[src/rtl/nmr_bstrm_pkg.sv]
// Shared types for the NMR bitstream sequencer: opcodes, command field offsets, FSM states.
// Hardware looping is enabled by defining NMR_BSTRM_SEQ_LOOP_EN.
package nmr_bstrm_pkg;

  typedef enum logic [2:0] {
    OP_PULSE      = 3'd0,
    OP_LOOP_BEGIN = 3'd1,
    OP_LOOP_END   = 3'd2,
    OP_HALT       = 3'd3
  } op_e;

  // Field offsets above the payload, i.e. relative to bit DATA_WIDTH.
  localparam int MUX_OFS = 0;
  localparam int MUX_W   = 4;
  localparam int POL_OFS = 4;
  localparam int OP_OFS  = 5;
  localparam int OP_W    = 3;

  typedef enum logic [3:0] {
    S_IDLE    = 4'd0,
    S_FETCH   = 4'd1,
    S_WAIT    = 4'd2,
    S_DECODE  = 4'd3,
    S_ISSUE   = 4'd4,
    S_ARMED   = 4'd5,
    S_RUN     = 4'd6,
    S_RELEASE = 4'd7,
    S_FINISH  = 4'd8
  } state_e;

endpackage

[src/rtl/nmr_bstrm_seq_decode.sv]
// Combinational split of a program command word into its fields plus an opcode legality flag.
// Independent of NMR_BSTRM_SEQ_LOOP_EN; loop opcodes are always legal here.
module nmr_bstrm_seq_decode
  import nmr_bstrm_pkg::*;
#(
  parameter int DATA_WIDTH = 32,
  parameter int CMD_WIDTH  = DATA_WIDTH + 8
) (
  input  logic [CMD_WIDTH-1:0]  i_cmd,
  output logic [DATA_WIDTH-1:0] o_payload,
  output logic [MUX_W-1:0]      o_mux_sel,
  output logic                  o_pol,
  output logic [OP_W-1:0]       o_opcode,
  output logic                  o_illegal
);

  assign o_payload = i_cmd[DATA_WIDTH-1:0];
  assign o_mux_sel = i_cmd[DATA_WIDTH+MUX_OFS +: MUX_W];
  assign o_pol     = i_cmd[DATA_WIDTH+POL_OFS];
  assign o_opcode  = i_cmd[DATA_WIDTH+OP_OFS +: OP_W];
  assign o_illegal = (o_opcode > OP_HALT);

endmodule

[src/rtl/nmr_bstrm_seq_ctrl.sv]
// Program-RAM sequencer driving one bitstream datapath through START/DPATH_RDY/DONE, one pulse at a time.
// Define NMR_BSTRM_SEQ_LOOP_EN for single-level hardware looping (LOOP_BEGIN/LOOP_END).
module nmr_bstrm_seq_ctrl
  import nmr_bstrm_pkg::*;
#(
  parameter int DATA_WIDTH = 32,
  parameter int ADDR_WIDTH = 10,
  parameter int CMD_WIDTH  = DATA_WIDTH + 8
) (
  input  logic                  CLK,
  input  logic                  RST,
  input  logic                  SEQ_START,
  input  logic [ADDR_WIDTH-1:0] START_ADDR,
  output logic                  SEQ_BUSY,
  output logic                  SEQ_DONE,
  output logic                  SEQ_ERR,
  output logic [ADDR_WIDTH-1:0] ram_addr,
  output logic                  ram_rden,
  input  logic [CMD_WIDTH-1:0]  ram_rdata,
  output logic                  BS_START,
  input  logic                  BS_DPATH_RDY,
  input  logic                  BS_DONE,
  output logic [DATA_WIDTH-1:0] BS_DATA,
  output logic                  BS_PLS_POL,
  output logic [3:0]            BS_MUX_SEL,
  output logic [3:0]            o_dbg_state
);

  localparam logic [ADDR_WIDTH-1:0] ONE_A = {{(ADDR_WIDTH-1){1'b0}}, 1'b1};
  localparam logic [DATA_WIDTH-1:0] ONE_D = {{(DATA_WIDTH-1){1'b0}}, 1'b1};

  state_e                  r_state, w_next;
  logic [ADDR_WIDTH-1:0]   r_pc;
  logic [CMD_WIDTH-1:0]    r_cmd;
  logic [DATA_WIDTH-1:0]   r_data;
  logic                    r_pol;
  logic [3:0]              r_mux;
  logic                    r_err;

  logic [DATA_WIDTH-1:0]   w_payload;
  logic [3:0]              w_mux;
  logic                    w_pol;
  logic [2:0]              w_opcode;
  logic                    w_illegal;
  logic                    w_nest_err;
  logic                    w_stop;
  logic                    w_issue;
  logic [ADDR_WIDTH-1:0]   w_pc_inc;
  logic [ADDR_WIDTH-1:0]   w_pc_next;

  nmr_bstrm_seq_decode #(
    .DATA_WIDTH (DATA_WIDTH),
    .CMD_WIDTH  (CMD_WIDTH)
  ) u_decode (
    .i_cmd      (r_cmd),
    .o_payload  (w_payload),
    .o_mux_sel  (w_mux),
    .o_pol      (w_pol),
    .o_opcode   (w_opcode),
    .o_illegal  (w_illegal)
  );

  // pc wraps naturally at 2^ADDR_WIDTH.
  assign w_pc_inc = r_pc + ONE_A;
  assign w_stop   = w_illegal || w_nest_err || (w_opcode == OP_HALT);
  assign w_issue  = (w_opcode == OP_PULSE) && (w_payload != '0);

`ifdef NMR_BSTRM_SEQ_LOOP_EN
  logic                  r_loop_active;
  logic [ADDR_WIDTH-1:0] r_loop_addr;
  logic [DATA_WIDTH-1:0] r_loop_cnt;
  logic                  w_loop_back;

  assign w_nest_err  = (w_opcode == OP_LOOP_BEGIN) && r_loop_active;
  // Count is always >= 1 while active, so "decrement is nonzero" means "count != 1".
  assign w_loop_back = (w_opcode == OP_LOOP_END) && r_loop_active && (r_loop_cnt != ONE_D);
  assign w_pc_next   = w_loop_back ? r_loop_addr : w_pc_inc;

  always_ff @(posedge CLK or posedge RST) begin
    if (RST) begin
      r_loop_active <= 1'b0;
      r_loop_addr   <= '0;
      r_loop_cnt    <= '0;
    end else if (r_state == S_IDLE && SEQ_START) begin
      r_loop_active <= 1'b0;
    end else if (r_state == S_DECODE) begin
      if (w_opcode == OP_LOOP_BEGIN && !r_loop_active) begin
        r_loop_active <= 1'b1;
        r_loop_addr   <= w_pc_inc;
        r_loop_cnt    <= (w_payload == '0) ? ONE_D : w_payload;
      end else if (w_opcode == OP_LOOP_END && r_loop_active) begin
        r_loop_cnt <= r_loop_cnt - ONE_D;
        if (r_loop_cnt == ONE_D) r_loop_active <= 1'b0;
      end
    end
  end
`else
  assign w_nest_err = 1'b0;
  assign w_pc_next  = w_pc_inc;
`endif

  always_ff @(posedge CLK or posedge RST) begin
    if (RST) r_state <= S_IDLE;
    else     r_state <= w_next;
  end

  // Handshake: START rises after DPATH_RDY, stays up until DONE has been seen low then high,
  // and the next command is only fetched once DPATH_RDY returns with START low.
  always_comb begin
    w_next = r_state;
    case (r_state)
      S_IDLE:    if (SEQ_START) w_next = S_FETCH;
      S_FETCH:   w_next = S_WAIT;
      S_WAIT:    w_next = S_DECODE;
      S_DECODE: begin
        if (w_stop)       w_next = S_FINISH;
        else if (w_issue) w_next = S_ISSUE;
        else              w_next = S_FETCH;
      end
      S_ISSUE:   if (BS_DPATH_RDY) w_next = S_ARMED;
      S_ARMED:   if (!BS_DONE)     w_next = S_RUN;
      S_RUN:     if (BS_DONE)      w_next = S_RELEASE;
      S_RELEASE: if (BS_DPATH_RDY) w_next = S_FETCH;
      S_FINISH:  w_next = S_IDLE;
      default:   w_next = S_IDLE;
    endcase
  end

  always_ff @(posedge CLK or posedge RST) begin
    if (RST) begin
      r_pc   <= '0;
      r_cmd  <= '0;
      r_data <= '0;
      r_pol  <= 1'b0;
      r_mux  <= '0;
      r_err  <= 1'b0;
    end else begin
      case (r_state)
        S_IDLE: begin
          if (SEQ_START) begin
            r_pc  <= START_ADDR;
            r_err <= 1'b0;
          end
        end
        S_WAIT: r_cmd <= ram_rdata;
        S_DECODE: begin
          if (w_illegal || w_nest_err) begin
            r_err <= 1'b1;
          end else if (w_issue) begin
            r_data <= w_payload;
            r_pol  <= w_pol;
            r_mux  <= w_mux;
          end else if (!w_stop) begin
            r_pc <= w_pc_next;
          end
        end
        S_RELEASE: if (BS_DPATH_RDY) r_pc <= w_pc_inc;
        default: ;
      endcase
    end
  end

  assign SEQ_BUSY    = (r_state != S_IDLE) && (r_state != S_FINISH);
  assign SEQ_DONE    = (r_state == S_FINISH);
  assign SEQ_ERR     = r_err;
  assign ram_addr    = r_pc;
  assign ram_rden    = (r_state == S_FETCH);
  assign BS_START    = (r_state == S_ARMED) || (r_state == S_RUN);
  assign BS_DATA     = r_data;
  assign BS_PLS_POL  = r_pol;
  assign BS_MUX_SEL  = r_mux;
  assign o_dbg_state = r_state;

endmodule

[config.mk]
export PLATFORM = ihp-sg13g2
export DESIGN_NAME = nmr_bstrm_seq_ctrl
export DESIGN_NICKNAME = d
export VERILOG_FILES = /design/src/rtl/nmr_bstrm_pkg.sv /design/src/rtl/nmr_bstrm_seq_decode.sv /design/src/rtl/nmr_bstrm_seq_ctrl.sv
export SDC_FILE = /design/constraint.sdc
export NUM_CORES = 1
export LEC_CHECK = 0
export BUFFER_PORTS_ARGS = -buffer_cell sg13g2_buf_2
export CORE_MARGIN = 20
export CORE_UTILIZATION = 55
export CTS_BUF_LIST = sg13g2_buf_8
export DETAILED_ROUTE_END_ITERATION = 7
export PLACE_DENSITY = 0.93
export REMOVE_ABC_BUFFERS = 1
export SETUP_SLACK_MARGIN = 0.3
export SYNTH_ARGS = -nofsm -noshare
export SYNTH_HDL_FRONTEND = slang
export SYNTH_SLANG_ARGS = --single-unit
[constraint.sdc]
create_clock -name CLK -period 2.7 [get_ports CLK]
set_clock_uncertainty 0.05 [all_clocks]
set_input_delay 0 -clock CLK [delete_from_list [all_inputs] [get_ports CLK]]
set_output_delay 0 -clock CLK [all_outputs]
set_load 0.01 [all_outputs]
# ---- After elaboration in Yosys (flattened, before gate mapping)
# Cells that the tools add are included.
dict set report totals {
  regBits 92
  inputBits 55
  output_inout_bits 56
  wordCells 60
}
dict set report classes {
  n_addsub 1
  magnitude_cmp 1
  eq_ne 19
  n_mux 17
  bitwise_logic 1
  reduce_logical 14
}
# operator count
set ops {}
lappend ops {{2-to-1 mux 10 bit} 5}
lappend ops {{one-hot mux 4 bit (8 select lines)} 1}
lappend ops {{nonzero test 32 bit} 1}
lappend ops {{one-hot mux 10 bit (3 select lines)} 1}
lappend ops {{2-to-1 mux 4 bit} 6}
lappend ops {{!= test 2 bit (second input constant)} 9}
lappend ops {{equality test 4 x 3 -> 1 bit (second input constant)} 4}
lappend ops {{adder 10 x 1 -> 10 bit (second input constant)} 1}
lappend ops {{equality test 4 x 2 -> 1 bit (second input constant)} 2}
lappend ops {{AND reduction 3 bit} 2}
lappend ops {{AND reduction 6 bit} 1}
lappend ops {{AND reduction 5 bit} 1}
lappend ops {{equality test 4 x 1 -> 1 bit (second input constant)} 1}
lappend ops {{equality test 4 bit (second input constant)} 1}
lappend ops {{zero test 4 bit} 1}
lappend ops {{!= test 4 bit (second input constant)} 1}
lappend ops {{nonzero test 4 bit} 1}
lappend ops {{equality test 3 x 2 -> 1 bit (second input constant)} 1}
lappend ops {{> comparator 3 x 2 -> 1 bit (second input constant)} 1}
lappend ops {{zero test 3 bit} 1}
lappend ops {{2-to-1 mux 3 bit} 1}
lappend ops {{nonzero test 3 bit} 1}
lappend ops {{logical AND 1 bit} 2}
lappend ops {{logical OR 1 bit} 2}
lappend ops {{other kinds (4)} 5}

# ---- Logic depth before layout (Yosys ltp)
# Gate-level depths: netlist of the first run.
dict set report logic_depth {
  word_depth 6
  mapped_depth 10
  depth_no_buf 5
}

# ---- Modules after synthesis
# From an unflattened synthesis of the first run, not the netlist that was laid out.
dict set report unflattened {
  cells_unflattened 360
  hier_area_um2 7772.4
}
# mod instances cells_each area_per_inst_um2 seq_area_each_um2
set by_module_without_submodules {}
lappend by_module_without_submodules {nmr_bstrm_seq_ctrl 1 319 7474.9 4507.0}
lappend by_module_without_submodules {nmr_bstrm_seq_decode 1 41 297.6 0.0}

# ---- Worst setup path after synthesis of the first run
# No wires, ideal clock.
dict set report synth_timing {
  path_type {reg-to-reg}
  startpoint {reg r_state[3], in the netlist o_dbg_state[3]}
  endpoint {reg r_data[26], in the netlist BS_DATA[26]}
  setup_ns 0.118
  t_arrival_ns 1.026
  required_ns 2.532
  setup_slack_ns 1.506
  path_stages_with_launch 10
  path_buffers 5
  synth_period_minus_slack_ns 1.194
  path_cell_list {dfrbpq_1 buf_8 nand3b_1 buf_4 nor4_2 o21ai_1 buf_4 buf_16 buf_16 mux2_1}
}
dict set report synth_between {
  elab_chain_len 2
}
# element line_no
set synth_rtl {}
lappend synth_rtl {{start, declared} nmr_bstrm_seq_ctrl.sv:32} ;# state_e r_state, w_next;
lappend synth_rtl {{start signal, assigned} nmr_bstrm_seq_ctrl.sv:104} ;# else r_state <= w_next;
lappend synth_rtl {{equality test 4 x 2 -> 1 bit} nmr_bstrm_seq_ctrl.sv:138} ;# case (r_state)
lappend synth_rtl {{AND reduction 3 bit (no line)} n/a}
lappend synth_rtl {{end signal, assigned} nmr_bstrm_seq_ctrl.sv:150} ;# r_data <= w_payload;
lappend synth_rtl {{end, declared} nmr_bstrm_seq_ctrl.sv:35} ;# logic [DATA_WIDTH-1:0] r_data;
# Every way passes these cells.
# A chain may end at the register's enable or synchronous reset.

# ---- Worst setup path in the final report of the first run
dict set report layout_timing {
  startpoint {reg r_state[3], in the netlist o_dbg_state[3]}
  endpoint {reg r_cmd[11]}
}
dict set report layout_between {
  elab_chain_len 1
}
# element line_no
set layout_rtl {}
lappend layout_rtl {{equality test 4 x 2 -> 1 bit} nmr_bstrm_seq_ctrl.sv:138}
lappend layout_rtl {{end signal, assigned} nmr_bstrm_seq_ctrl.sv:145} ;# S_WAIT: r_cmd <= ram_rdata;
lappend layout_rtl {{end, declared} nmr_bstrm_seq_ctrl.sv:34} ;# logic [CMD_WIDTH-1:0] r_cmd;
# Every way passes these cells.

==> results of run 1 <==
[per-layer routing]
layer | share of wire | wire length, um | vias up
Metal1 | - | - | 1647
Metal4 | 0.027 | 436 | 0
Metal5 | 0 | 0 | -
Metal2 | 0.56 | 9160 | 1508
Metal3 | 0.41 | 6770 | 110
[power groups by stage]
| stage | logic, uW | registers [uW] | clock network, uW |
|---|---|---|---|
| 2_1_floorplan | 946 | 3090 | 0 |
| 3_3_place_gp | 1450 | 3070 | 0 |
| 3_5_place_dp | 1500 | 3100 | 0 |
| 4_1_cts | 1540 | 3090 | 803 |
| 5_1_grt | 1690 | 3160 | 846 |
| 6_report | 1550 | 3100 | 798 |
[worst max-delay path: stages (launching register included)]
cell and delay [ns]:
dfrbpq_1 0.21, buf_1 0.16, inv_1 0.15, nand4_1 0.51, buf_2 0.24, buf_1 0.20, mux2_1 0.19
[sequential cells by signal, indices dropped and copies added, names as in the netlist]
| register | flops |
|---|---|
| BS_DATA | 32 |
| BS_MUX_SEL | 4 |
| BS_PLS_POL | 1 |
| SEQ_ERR | 1 |
| o_dbg_state | 4 |
| r_cmd | 40 |
| ram_addr | 10 |
[worst paths after layout]
path | end | startpoint | slack, ns
worst max-delay path | r_cmd[11] | o_dbg_state[3] | 0.87
worst min-delay path | ram_addr[6] | START_ADDR[6] | 0.01
worst max register to register | r_cmd[11] | o_dbg_state[3] | 0.87
worst min register to register | ram_addr[3] | ram_addr[3] | 0.25
max in group asynchronous | o_dbg_state[3] | RST | 1.76
min in group asynchronous | r_cmd[33] | RST | 0.05
[logic make-up (layout without fill, tap and decap cells)]
kind of cell	Yosys count	count (layout)	share of synthesized area
flops	92	92	0.591
mux	77	77	0.183
buf+inv	32	230	0.0588
simple gates	73	73	0.102
compound gates	50	50	0.0654
[final cells by class]
type                       instances  area (sq um)  share of cell area
sequential                        92          4510               0.462
multi-input combinational        200          2670               0.274
timing repair buffer             200          2100               0.215
clock buffer                      17           401              0.0411
inverter                           9          50.8             0.00521
clock inverter                     4          21.8             0.00223
[metrics by stage]
stage	utilization	cell area [sq um]
detailed placement	0.642	8530
CTS	0.734	9750
global route	0.734	9750
finish	0.734	9750
global placement	0.642	8530
floorplan	-	7230
[cell usage after synthesis, drive strengths merged]
library cell and n:
inv 9, nand3b 1, nand4 6, mux2 77
and2 7, nor2b 1, buf 23, a21o 2
dfrbpq 92, or4 1, nand2b 6, nor3 3
and4 2, nor4 19, o21ai 13, or2 3
a221oi 3, nand2 9, a21oi 26, a22oi 6
nand3 6, and3 2, nor2 7
==> impl_metrics.json, run 1 <==
{
  "pwr-share-comb": 0.285,
  "cts.htree.levels": 4,
  "pwr_density_cell_nw_per_um2": 559,
  "metal3_usage": 0.131,
  "drt-pass1-iter-count": 4,
  "cts_inserted_buffers": 17,
  "arrival_ns": 1.88,
  "final_common_cell": "buf_2",
  "rsz0062_at_grt": "false",
  "cts-resized-gates": 0,
  "r2r.worst_path.cells": 6,
  "ctsHoldBuffers": 49,
  "routabilityCongestion": 0.565,
  "hold_class": "input pin to flop",
  "top_usage_layer": "Metal2",
  "grt_pass1_wl_um": 24900,
  "period_share": 0.677,
  "finalNonFillerCells": 522,
  "synth_top_area_cell": "dfrbpq_1",
  "synthCells": 324,
  "clockRootBuffer": "buf_8",
  "holdPathStages": 3,
  "grt_antenna_before_repair": 0,
  "power_leakage_uw": 0.307,
  "p_sw_uw": 1410,
  "tap_cells": 0,
  "postRouteAntennaNets": 0,
  "num_vias": 3265,
  "cts_tree": "done",
  "drc": 0,
  "clkLatencyLatePin_ns": 0.23,
  "yosysSeqAreaShare": 0.591,
  "violations": "fanout limit",
  "vias_per_cell": 6.25,
  "die_h_um": 158,
  "timing.fmax_mhz": 547,
  "dieArea_sq_um": 24900,
  "dr.first_iter.drc_count": 216,
  "setup_viol": 0,
  "dp.cells": 452,
  "routedWlPerCell_um": 31.4,
  "synth-warning-count": 1,
  "nets": 575,
  "slew_headroom": 0.766,
  "ys_ff_latch": 92,
  "ios": 111,
  "slew_violations": 0,
  "irDropWorstVdd_uv": 6980,
  "intPower_uw": 4040,
  "synth_area_leaders": "dfrbpq_1 (59%), mux2_1 (18%), a21oi_1 (2.9%)",
  "crit_path_start_kind": "flop",
  "io_buffers": 110,
  "core_sq_um": 13300,
  "drive_gt1_frac": 0.264,
  "required_ns": 2.75,
  "fp-row-count": 30,
  "final.setup.worst_slack_ns": 0.872,
  "grt_pass1_vias": 3455,
  "crit_path_end_kind": "flop",
  "holdWs_ns": 0.0139,
  "drv_cap": 0,
  "drv_fanout": 1,
  "metal4_usage": 0.000747,
  "clockBufferDepth": 2,
  "synth.distinct_cells": 31,
  "min_period_ns": 1.83,
  "post-cts-setup-buffers": 0,
  "area_growth_pct": 27.8,
  "antenna_cells": 0,
  "total_power_uw": 5450,
  "power_frac_seq": 0.568,
  "mostFrequentLayoutCells": "buf_2 (111), dfrbpq_1 (92), mux2_1 (77)",
  "clk_pin_slew_ns": 0.03,
  "avgSynthCellArea_sq_um": 23.5,
  "worst-slew-pin-transition_ns": 0.587,
  "wl_um": 16400,
  "setup_tns_ns": 0,
  "grtUsagemetal2": 0.245,
  "grt_overflow_total": 0,
  "grt_max_degree": 17,
  "sw_frac_of_total": 0.258,
  "die_w_um": 158,
  "cts.sinks": 92,
  "status": "complete, but fails checks",
  "synth_top_area_share": 0.591,
  "netlist_area_sq_um": 7630,
  "pre_cts_ws_ns": 0.917,
  "worstPathMaxFanout": 8,
  "final-hold-violation-count": 0,
  "worstSetupPathType": "flop to flop",
  "hpwl_um": 11800,
  "track_usage": 0.0909,
  "nFillCells": 529,
  "initial_core_util": 0.574,
  "power_frac_clock": 0.146
}
Power figures use the tool's default switching activity.
==> run 2, diff against run 1 <==
--- a/config.mk
+++ b/config.mk
@@ -5,9 +5,10 @@
 export SDC_FILE = /design/constraint.sdc
 export NUM_CORES = 1
 export LEC_CHECK = 0
+export ABC_AREA = 1
 export BUFFER_PORTS_ARGS = -buffer_cell sg13g2_buf_2
 export CORE_MARGIN = 20
-export CORE_UTILIZATION = 55
+export CORE_UTILIZATION = 54
 export CTS_BUF_LIST = sg13g2_buf_8
 export DETAILED_ROUTE_END_ITERATION = 7
 export PLACE_DENSITY = 0.93
==> constraint.sdc (replaced) <==
create_clock -name CLK -period 1.7 [get_ports CLK]
set_clock_uncertainty 0.05 [all_clocks]
set_input_delay 0 -clock CLK [delete_from_list [all_inputs] [get_ports CLK]]
set_output_delay 0 -clock CLK [all_outputs]
set_load 0.01 [all_outputs]
==> run 2 against run 1 <==
  * The flow still finishes with violations (fanout limit)
  * Power increased by 54%
  * Count of clock-buffer cells in the layout did not move
  * Synthesized cell count grew 15%
  * Largest power group unchanged
  * Register-to-register slack worse by 0.49 ns
==> impl_metrics.json, run 2 <==
{
  "status": "complete, but fails checks",
  "violations": "fanout limit",
  "rsz0062_at_grt": "false",
  "intPower_uw": 6250,
  "timing.fmax_mhz": 760,
  "vias_per_cell": 5.72,
  "synthCells": 371,
  "p_sw_uw": 2120,
  "die_w_um": 157,
  "hold_class": "input pin to flop",
  "synth_area_leaders": "dfrbpq_1 (61%), mux2_1 (15%), nor2_1 (4.8%)",
  "io_buffers": 110,
  "dieArea_sq_um": 24600,
  "irDropWorstVdd_uv": 17700,
  "avgSynthCellArea_sq_um": 19.9,
  "area_growth_pct": 33.5,
  "final-hold-violation-count": 0,
  "yosysSeqAreaShare": 0.612,
  "core_sq_um": 13200,
  "power_leakage_uw": 0.301,
  "synth_top_area_cell": "dfrbpq_1",
  "synth_top_area_share": 0.612,
  "ys_top_cells_by_count": "dfrbpq_1 (92), mux2_1 (61), nor2_1 (49), nand2_1 (41), inv_1 (33)",
  "routabilityCongestion": 0.539,
  "drv_fanout": 1,
  "clockBufferDepth": 2,
  "worstPathMaxFanout": 5,
  "drc": 0,
  "ios": 111,
  "grt_pass1_vias": 3406,
  "grt_pass1_wl_um": 24200,
  "final_common_cell": "buf_2",
  "synth-warning-count": 1,
  "tap_cells": 0,
  "fp-row-count": 30,
  "setup_viol": 0,
  "crit_path_end_kind": "flop",
  "synth.distinct_cells": 24,
  "cts_tree": "done",
  "nets": 632,
  "drv_cap": 0,
  "die_h_um": 157,
  "slew_headroom": 0.902,
  "nFillCells": 520,
  "largest_reg_flops": 40,
  "track_usage": 0.0894,
  "mostFrequentLayoutCells": "buf_2 (117), dfrbpq_1 (90), mux2_1 (61)",
  "hpwl_um": 11500,
  "wl_um": 16100,
  "synthFlopType": "dfrbpq_1",
  "finalNonFillerCells": 579,
  "grt_max_degree": 17,
  "antenna_cells": 0,
  "worst-slew-pin-transition_ns": 0.245,
  "min_period_ns": 1.32,
  "dp.cells": 503,
  "cts.htree.levels": 4,
  "postRouteAntennaNets": 0,
  "drt-pass1-iter-count": 4,
  "grt_antenna_before_repair": 0,
  "worstSetupPathType": "flop to flop",
  "period_share": 0.774,
  "cts.sinks": 92,
  "sw_frac_of_total": 0.253,
  "drive_gt1_frac": 0.282,
  "setup_tns_ns": 0,
  "synth_most_common_cell": "dfrbpq_1",
  "num_vias": 3310,
  "arrival_ns": 1.38,
  "grt_overflow_total": 0,
  "crit_path_start_kind": "flop",
  "top_register": "r_cmd",
  "power_frac_clock": 0.152,
  "initial_core_util": 0.557,
  "power_frac_seq": 0.577,
  "cts_inserted_buffers": 17,
  "dr.first_iter.drc_count": 230,
  "pwr_density_cell_nw_per_um2": 851,
  "routedWlPerCell_um": 27.7,
  "required_ns": 1.76,
  "clk_pin_slew_ns": 0.03,
  "clockRootBuffer": "buf_8",
  "pwr-share-comb": 0.270,
  "ys_ff_latch": 92,
  "slew_violations": 0,
  "netlist_area_sq_um": 7370,
  "clkLatencyLatePin_ns": 0.23
}
-- run 2: cell types whose count changed in the layout (fill, tap and decap cells not counted), moves of 9 or more --
cell	previous run	this run
o21ai_1	13	24
nand2_2	0	9
nand2_1	9	39
buf_1	40	31
mux2_1	77	61
nor2_1	6	43
nor4_1	13	0
inv_1	12	37
-- run 2: per-stage QoR --
stage | cell area (sq um) | setup WS, ns | utilization | hold slack [ns] | power [uW]
after floorplan | 7260 | -0.487 | - | 0.0641 | 6050
after global placement | 8520 | 0.255 | 0.644 | 0.126 | 6780
after detailed placement | 8520 | 0.151 | 0.644 | 0.130 | 6920
after CTS | 9740 | 0.292 | 0.736 | 0.000612 | 8300
after global routing | 9840 | 0.253 | 0.744 | 0.0111 | 8770
final | 9840 | 0.385 | 0.744 | 0.00216 | 8370
-- run 2: worst paths after layout --
| check | startpoint | endpoint | slack [ns] | cells after the start |
|---|---|---|---|---|
| setup reg to reg | ram_addr[0] | ram_addr[9] | 0.38 | 7 |
| hold / removal | START_ADDR[8] | ram_addr[8] | 0.002 | 5 |
| min in group asynchronous | RST | BS_DATA[29] | 0.04 | 2 |
| setup / recovery | ram_addr[0] | ram_addr[9] | 0.38 | 7 |
| max in group asynchronous | RST | ram_addr[1] | 1.01 | 4 |
| hold reg to reg | BS_DATA[31] | BS_DATA[31] | 0.24 | 2 |
-- run 2: cells by family (layout without fill, tap and decap cells) --
| kind of cell | after synthesis | count (layout) | synth area share |
|---|---|---|---|
| mux | 61 | 61 | 0.150 |
| buf+inv | 47 | 255 | 0.0421 |
| xor+xnor | 1 | 1 | 0.00197 |
| simple gates | 126 | 126 | 0.140 |
| compound gates | 44 | 44 | 0.0547 |
| flops | 92 | 92 | 0.612 |
-- run 2: routing by layer --
layer   part of all wire  up-vias  GRT usage  routed length (um)
Metal5                 0        -          0                   0
Metal4             0.030        0    0.00113                 479
Metal3              0.40       81      0.125                6480
Metal2              0.57     1513      0.246                9100
Metal1                 -     1716          -                   -
-- run 2: layout make-up --
type,instances,area [sq um],area share
Clock buffer,17,401,0.0407
Clock inverter,4,21.8,0.00221
Inverter,35,198,0.0201
Multi-Input combinational cell,232,2580,0.262
Sequential cell,92,4510,0.458
Timing Repair Buffer,199,2130,0.216
-- run 2: repair_timing --
| item | 4_1_cts | 5_1_grt |
|---|---|---|
| setup endpoints to repair | 30 | 43 |
| pin swaps | 2 | 3 |
| hold buffers | 46 | 0 |
| resized for setup | 4 | 17 |
| hold endpoints to repair | 47 | 0 |
| setup buffers | 4 | 5 |
-- run 2: worst max-delay path: stages, from the launching register on --
cell and delay [ns]:
dfrbpq_1 0.24, nand2_1 0.13, nor3_2 0.15, nand4_1 0.24, nor2_1 0.17, nand3_1 0.10
a21oi_1 0.08, nor2_1 0.05
-- run 2: power groups by stage --
stage | registers, uW | logic, uW | clock network (uW)
6_report | 4840 | 2260 | 1270
2_1_floorplan | 4810 | 1230 | 0
3_3_place_gp | 4790 | 1990 | 0
4_1_cts | 4820 | 2180 | 1300
5_1_grt | 4920 | 2490 | 1360
3_5_place_dp | 4840 | 2090 | 0
==> run 3, diff against run 2 <==
--- a/config.mk
+++ b/config.mk
@@ -8,10 +8,10 @@
 export ABC_AREA = 1
 export BUFFER_PORTS_ARGS = -buffer_cell sg13g2_buf_2
 export CORE_MARGIN = 20
-export CORE_UTILIZATION = 54
+export CORE_UTILIZATION = 49
 export CTS_BUF_LIST = sg13g2_buf_8
 export DETAILED_ROUTE_END_ITERATION = 7
-export PLACE_DENSITY = 0.93
+export PLACE_DENSITY = 0.89
 export REMOVE_ABC_BUFFERS = 1
 export SETUP_SLACK_MARGIN = 0.3
 export SYNTH_ARGS = -nofsm -noshare
==> constraint.sdc (replaced) <==
create_clock -name CLK -period 1.1 [get_ports CLK]
set_clock_uncertainty 0.05 [all_clocks]
set_input_delay 0 -clock CLK [delete_from_list [all_inputs] [get_ports CLK]]
set_output_delay 0 -clock CLK [all_outputs]
set_load 0.01 [all_outputs]
==> run 3 against run 2 <==
  * The run ends with fanout limit, setup timing unresolved
  * Critical path depth increased by 4
  * Worst setup slack got worse by 0.52 ns
  * Count of clock-buffer cells in the layout unchanged
  * Via count increased by 15%
  * Global-route usage increased by 0.39 points
  * First-iteration DRC count decreased by 2.2%
  * Clock power increased by 54%
  * Core utilization increased by 6.5 points
  * Combinational power increased by 130%
  * Critical endpoint is now ram_addr[3]
  * Largest power group unchanged
  * Highest routed layer unchanged
==> impl_metrics.json, run 3 (synthesis gave the netlist of run 2 again) <==
{
  "clockRootBuffer": "buf_8",
  "grt_max_degree": 17,
  "drv_cap": 0,
  "grt_pass1_wl_um": 27500,
  "drive_gt1_frac": 0.414,
  "irDropWorstVdd_uv": 33300,
  "dieArea_sq_um": 26500,
  "hold_class": "input pin to flop",
  "cts_inserted_buffers": 17,
  "regArea_sq_um": 4540,
  "final-hold-violation-count": 0,
  "cts_tree": "done",
  "postRouteAntennaNets": 0,
  "power_frac_seq": 0.510,
  "die_h_um": 163,
  "worst-slew-pin-transition_ns": 0.235,
  "drt-pass1-iter-count": 4,
  "multi_input_area_sq_um": 2790,
  "fp-row-count": 31,
  "routabilityCongestion": 0.528,
  "core_sq_um": 14300,
  "slew_violations": 0,
  "intPower_uw": 10700,
  "top_register": "r_cmd",
  "cts.sinks": 92,
  "drc": 0,
  "metal4_usage": 0.00590,
  "io_buffers": 110,
  "nFillCells": 479,
  "vias_per_cell": 5.59,
  "slew_headroom": 0.906,
  "status": "complete, but fails checks",
  "p_sw_uw": 3820,
  "routedWlPerCell_um": 27.3,
  "grt_overflow_total": 0,
  "violations": "fanout limit, setup timing",
  "holdWs_ns": 0.0240,
  "cts.htree.levels": 4,
  "power_frac_clock": 0.135,
  "metal3_usage": 0.119,
  "drv_fanout": 1,
  "timing.fmax_mhz": 809,
  "die_w_um": 163,
  "track_usage": 0.0933,
  "sw_frac_of_total": 0.263,
  "total_power_uw": 14500,
  "power_leakage_uw": 0.300,
  "dr.first_iter.drc_count": 225,
  "crit_path_start_kind": "flop",
  "period_share": 1.12,
  "pwr_density_cell_nw_per_um2": 1250,
  "ios": 111,
  "top_usage_layer": "Metal2",
  "antenna_cells": 0,
  "worstSetupPathType": "flop to flop",
  "crit_path_end_kind": "flop",
  "largest_reg_flops": 40,
  "tap_cells": 0,
  "num_vias": 3796,
  "mostFrequentLayoutCells": "buf_2 (135), buf_1 (87), dfrbpq_1 (75)",
  "setup_viol": 83,
  "arrival_ns": 1.28,
  "worstPathMaxFanout": 8,
  "pwr-share-comb": 0.355,
  "clockBufferDepth": 2,
  "final_common_cell": "buf_2",
  "rsz0062_at_grt": "true",
  "wl_um": 18500,
  "final.setup.worst_slack_ns": -0.136,
  "min_period_ns": 1.24,
  "clk_pin_slew_ns": 0.03,
  "area_growth_pct": 57.5,
  "grt_pass1_vias": 3880,
  "grt_antenna_before_repair": 0,
  "clkLatencyLatePin_ns": 0.22,
  "setup_tns_ns": -5.11,
  "nets": 732,
  "required_ns": 1.14,
  "hpwl_um": 12200,
  "grtUsagemetal2": 0.267,
  "initial_core_util": 0.514
}
==> run 3: power by group through the flow <==
stage	registers (uW)	clock network, uW	logic [uW]
6_report	7410	1960	5160
5_1_grt	7530	2100	5600
4_1_cts	7330	1980	4730
3_5_place_dp	7300	0	3980
3_3_place_gp	7210	0	3800
2_1_floorplan	7440	0	1900
==> run 3: final cells by class <==
| class | instances | share of cell area |
|---|---|---|
| Clock buffer | 17 | 0.0345 |
| Sequential cell | 92 | 0.391 |
| Timing Repair Buffer | 299 | 0.313 |
| Clock inverter | 4 | 0.00188 |
| Multi-Input combinational cell | 232 | 0.241 |
| Inverter | 35 | 0.0189 |
==> run 3: what timing repair did <==
action | in CTS | in global routing
setup endpoints to repair | 96 | 95
setup buffers | 26 | 12
gates resized for setup | 100 | 47
hold buffers | 48 | 0
pin swaps | 28 | 19
hold endpoints to repair | 49 | 0
cloned | 0 | 0
==> run 3: per-layer routing <==
layer,wire (um),part of all wire,up-vias
Metal1,-,-,1922
Metal2,10800,0.58,1749
Metal4,949,0.051,0
Metal5,0,0,-
Metal3,6760,0.36,125
==> run 3: worst paths after layout <==
path | startpoint | to | slack (ns) | cells after the start
worst max-delay path | o_dbg_state[1] | ram_addr[3] | -0.14 | 11
worst min-delay path | START_ADDR[0] | ram_addr[0] | 0.02 | 4
worst max register to register | o_dbg_state[1] | ram_addr[3] | -0.14 | 11
worst min register to register | r_cmd[36] | r_cmd[36] | 0.24 | 2
max in group asynchronous | RST | r_cmd[34] | 0.50 | 4
min in group asynchronous | RST | BS_DATA[22] | 0.12 | 2
==> run 3: critical path, cell delays in order, from the launching register on <==
cell and delay [ns]:
dfrbpq_2 0.20, nand2_2 0.06, inv_2 0.04, buf_2 0.07
nand3_1 0.05, o21ai_1 0.05, buf_2 0.10, nor3_2 0.08
nor2b_2 0.15, buf_4 0.14, nand2_2 0.05, o21ai_1 0.04
==> run 3: per-stage QoR <==
stage          area [sq um]  utilization  instances  worst slack [ns]
2_1_floorplan          7260            -        359             -1.09
3_3_place_gp           9220        0.643        572            -0.127
3_5_place_dp           9220        0.643        572            -0.174
4_1_cts               11300        0.786        667           -0.0512
5_1_grt               11600        0.809        679            -0.209
6_report              11600        0.809        679            -0.136
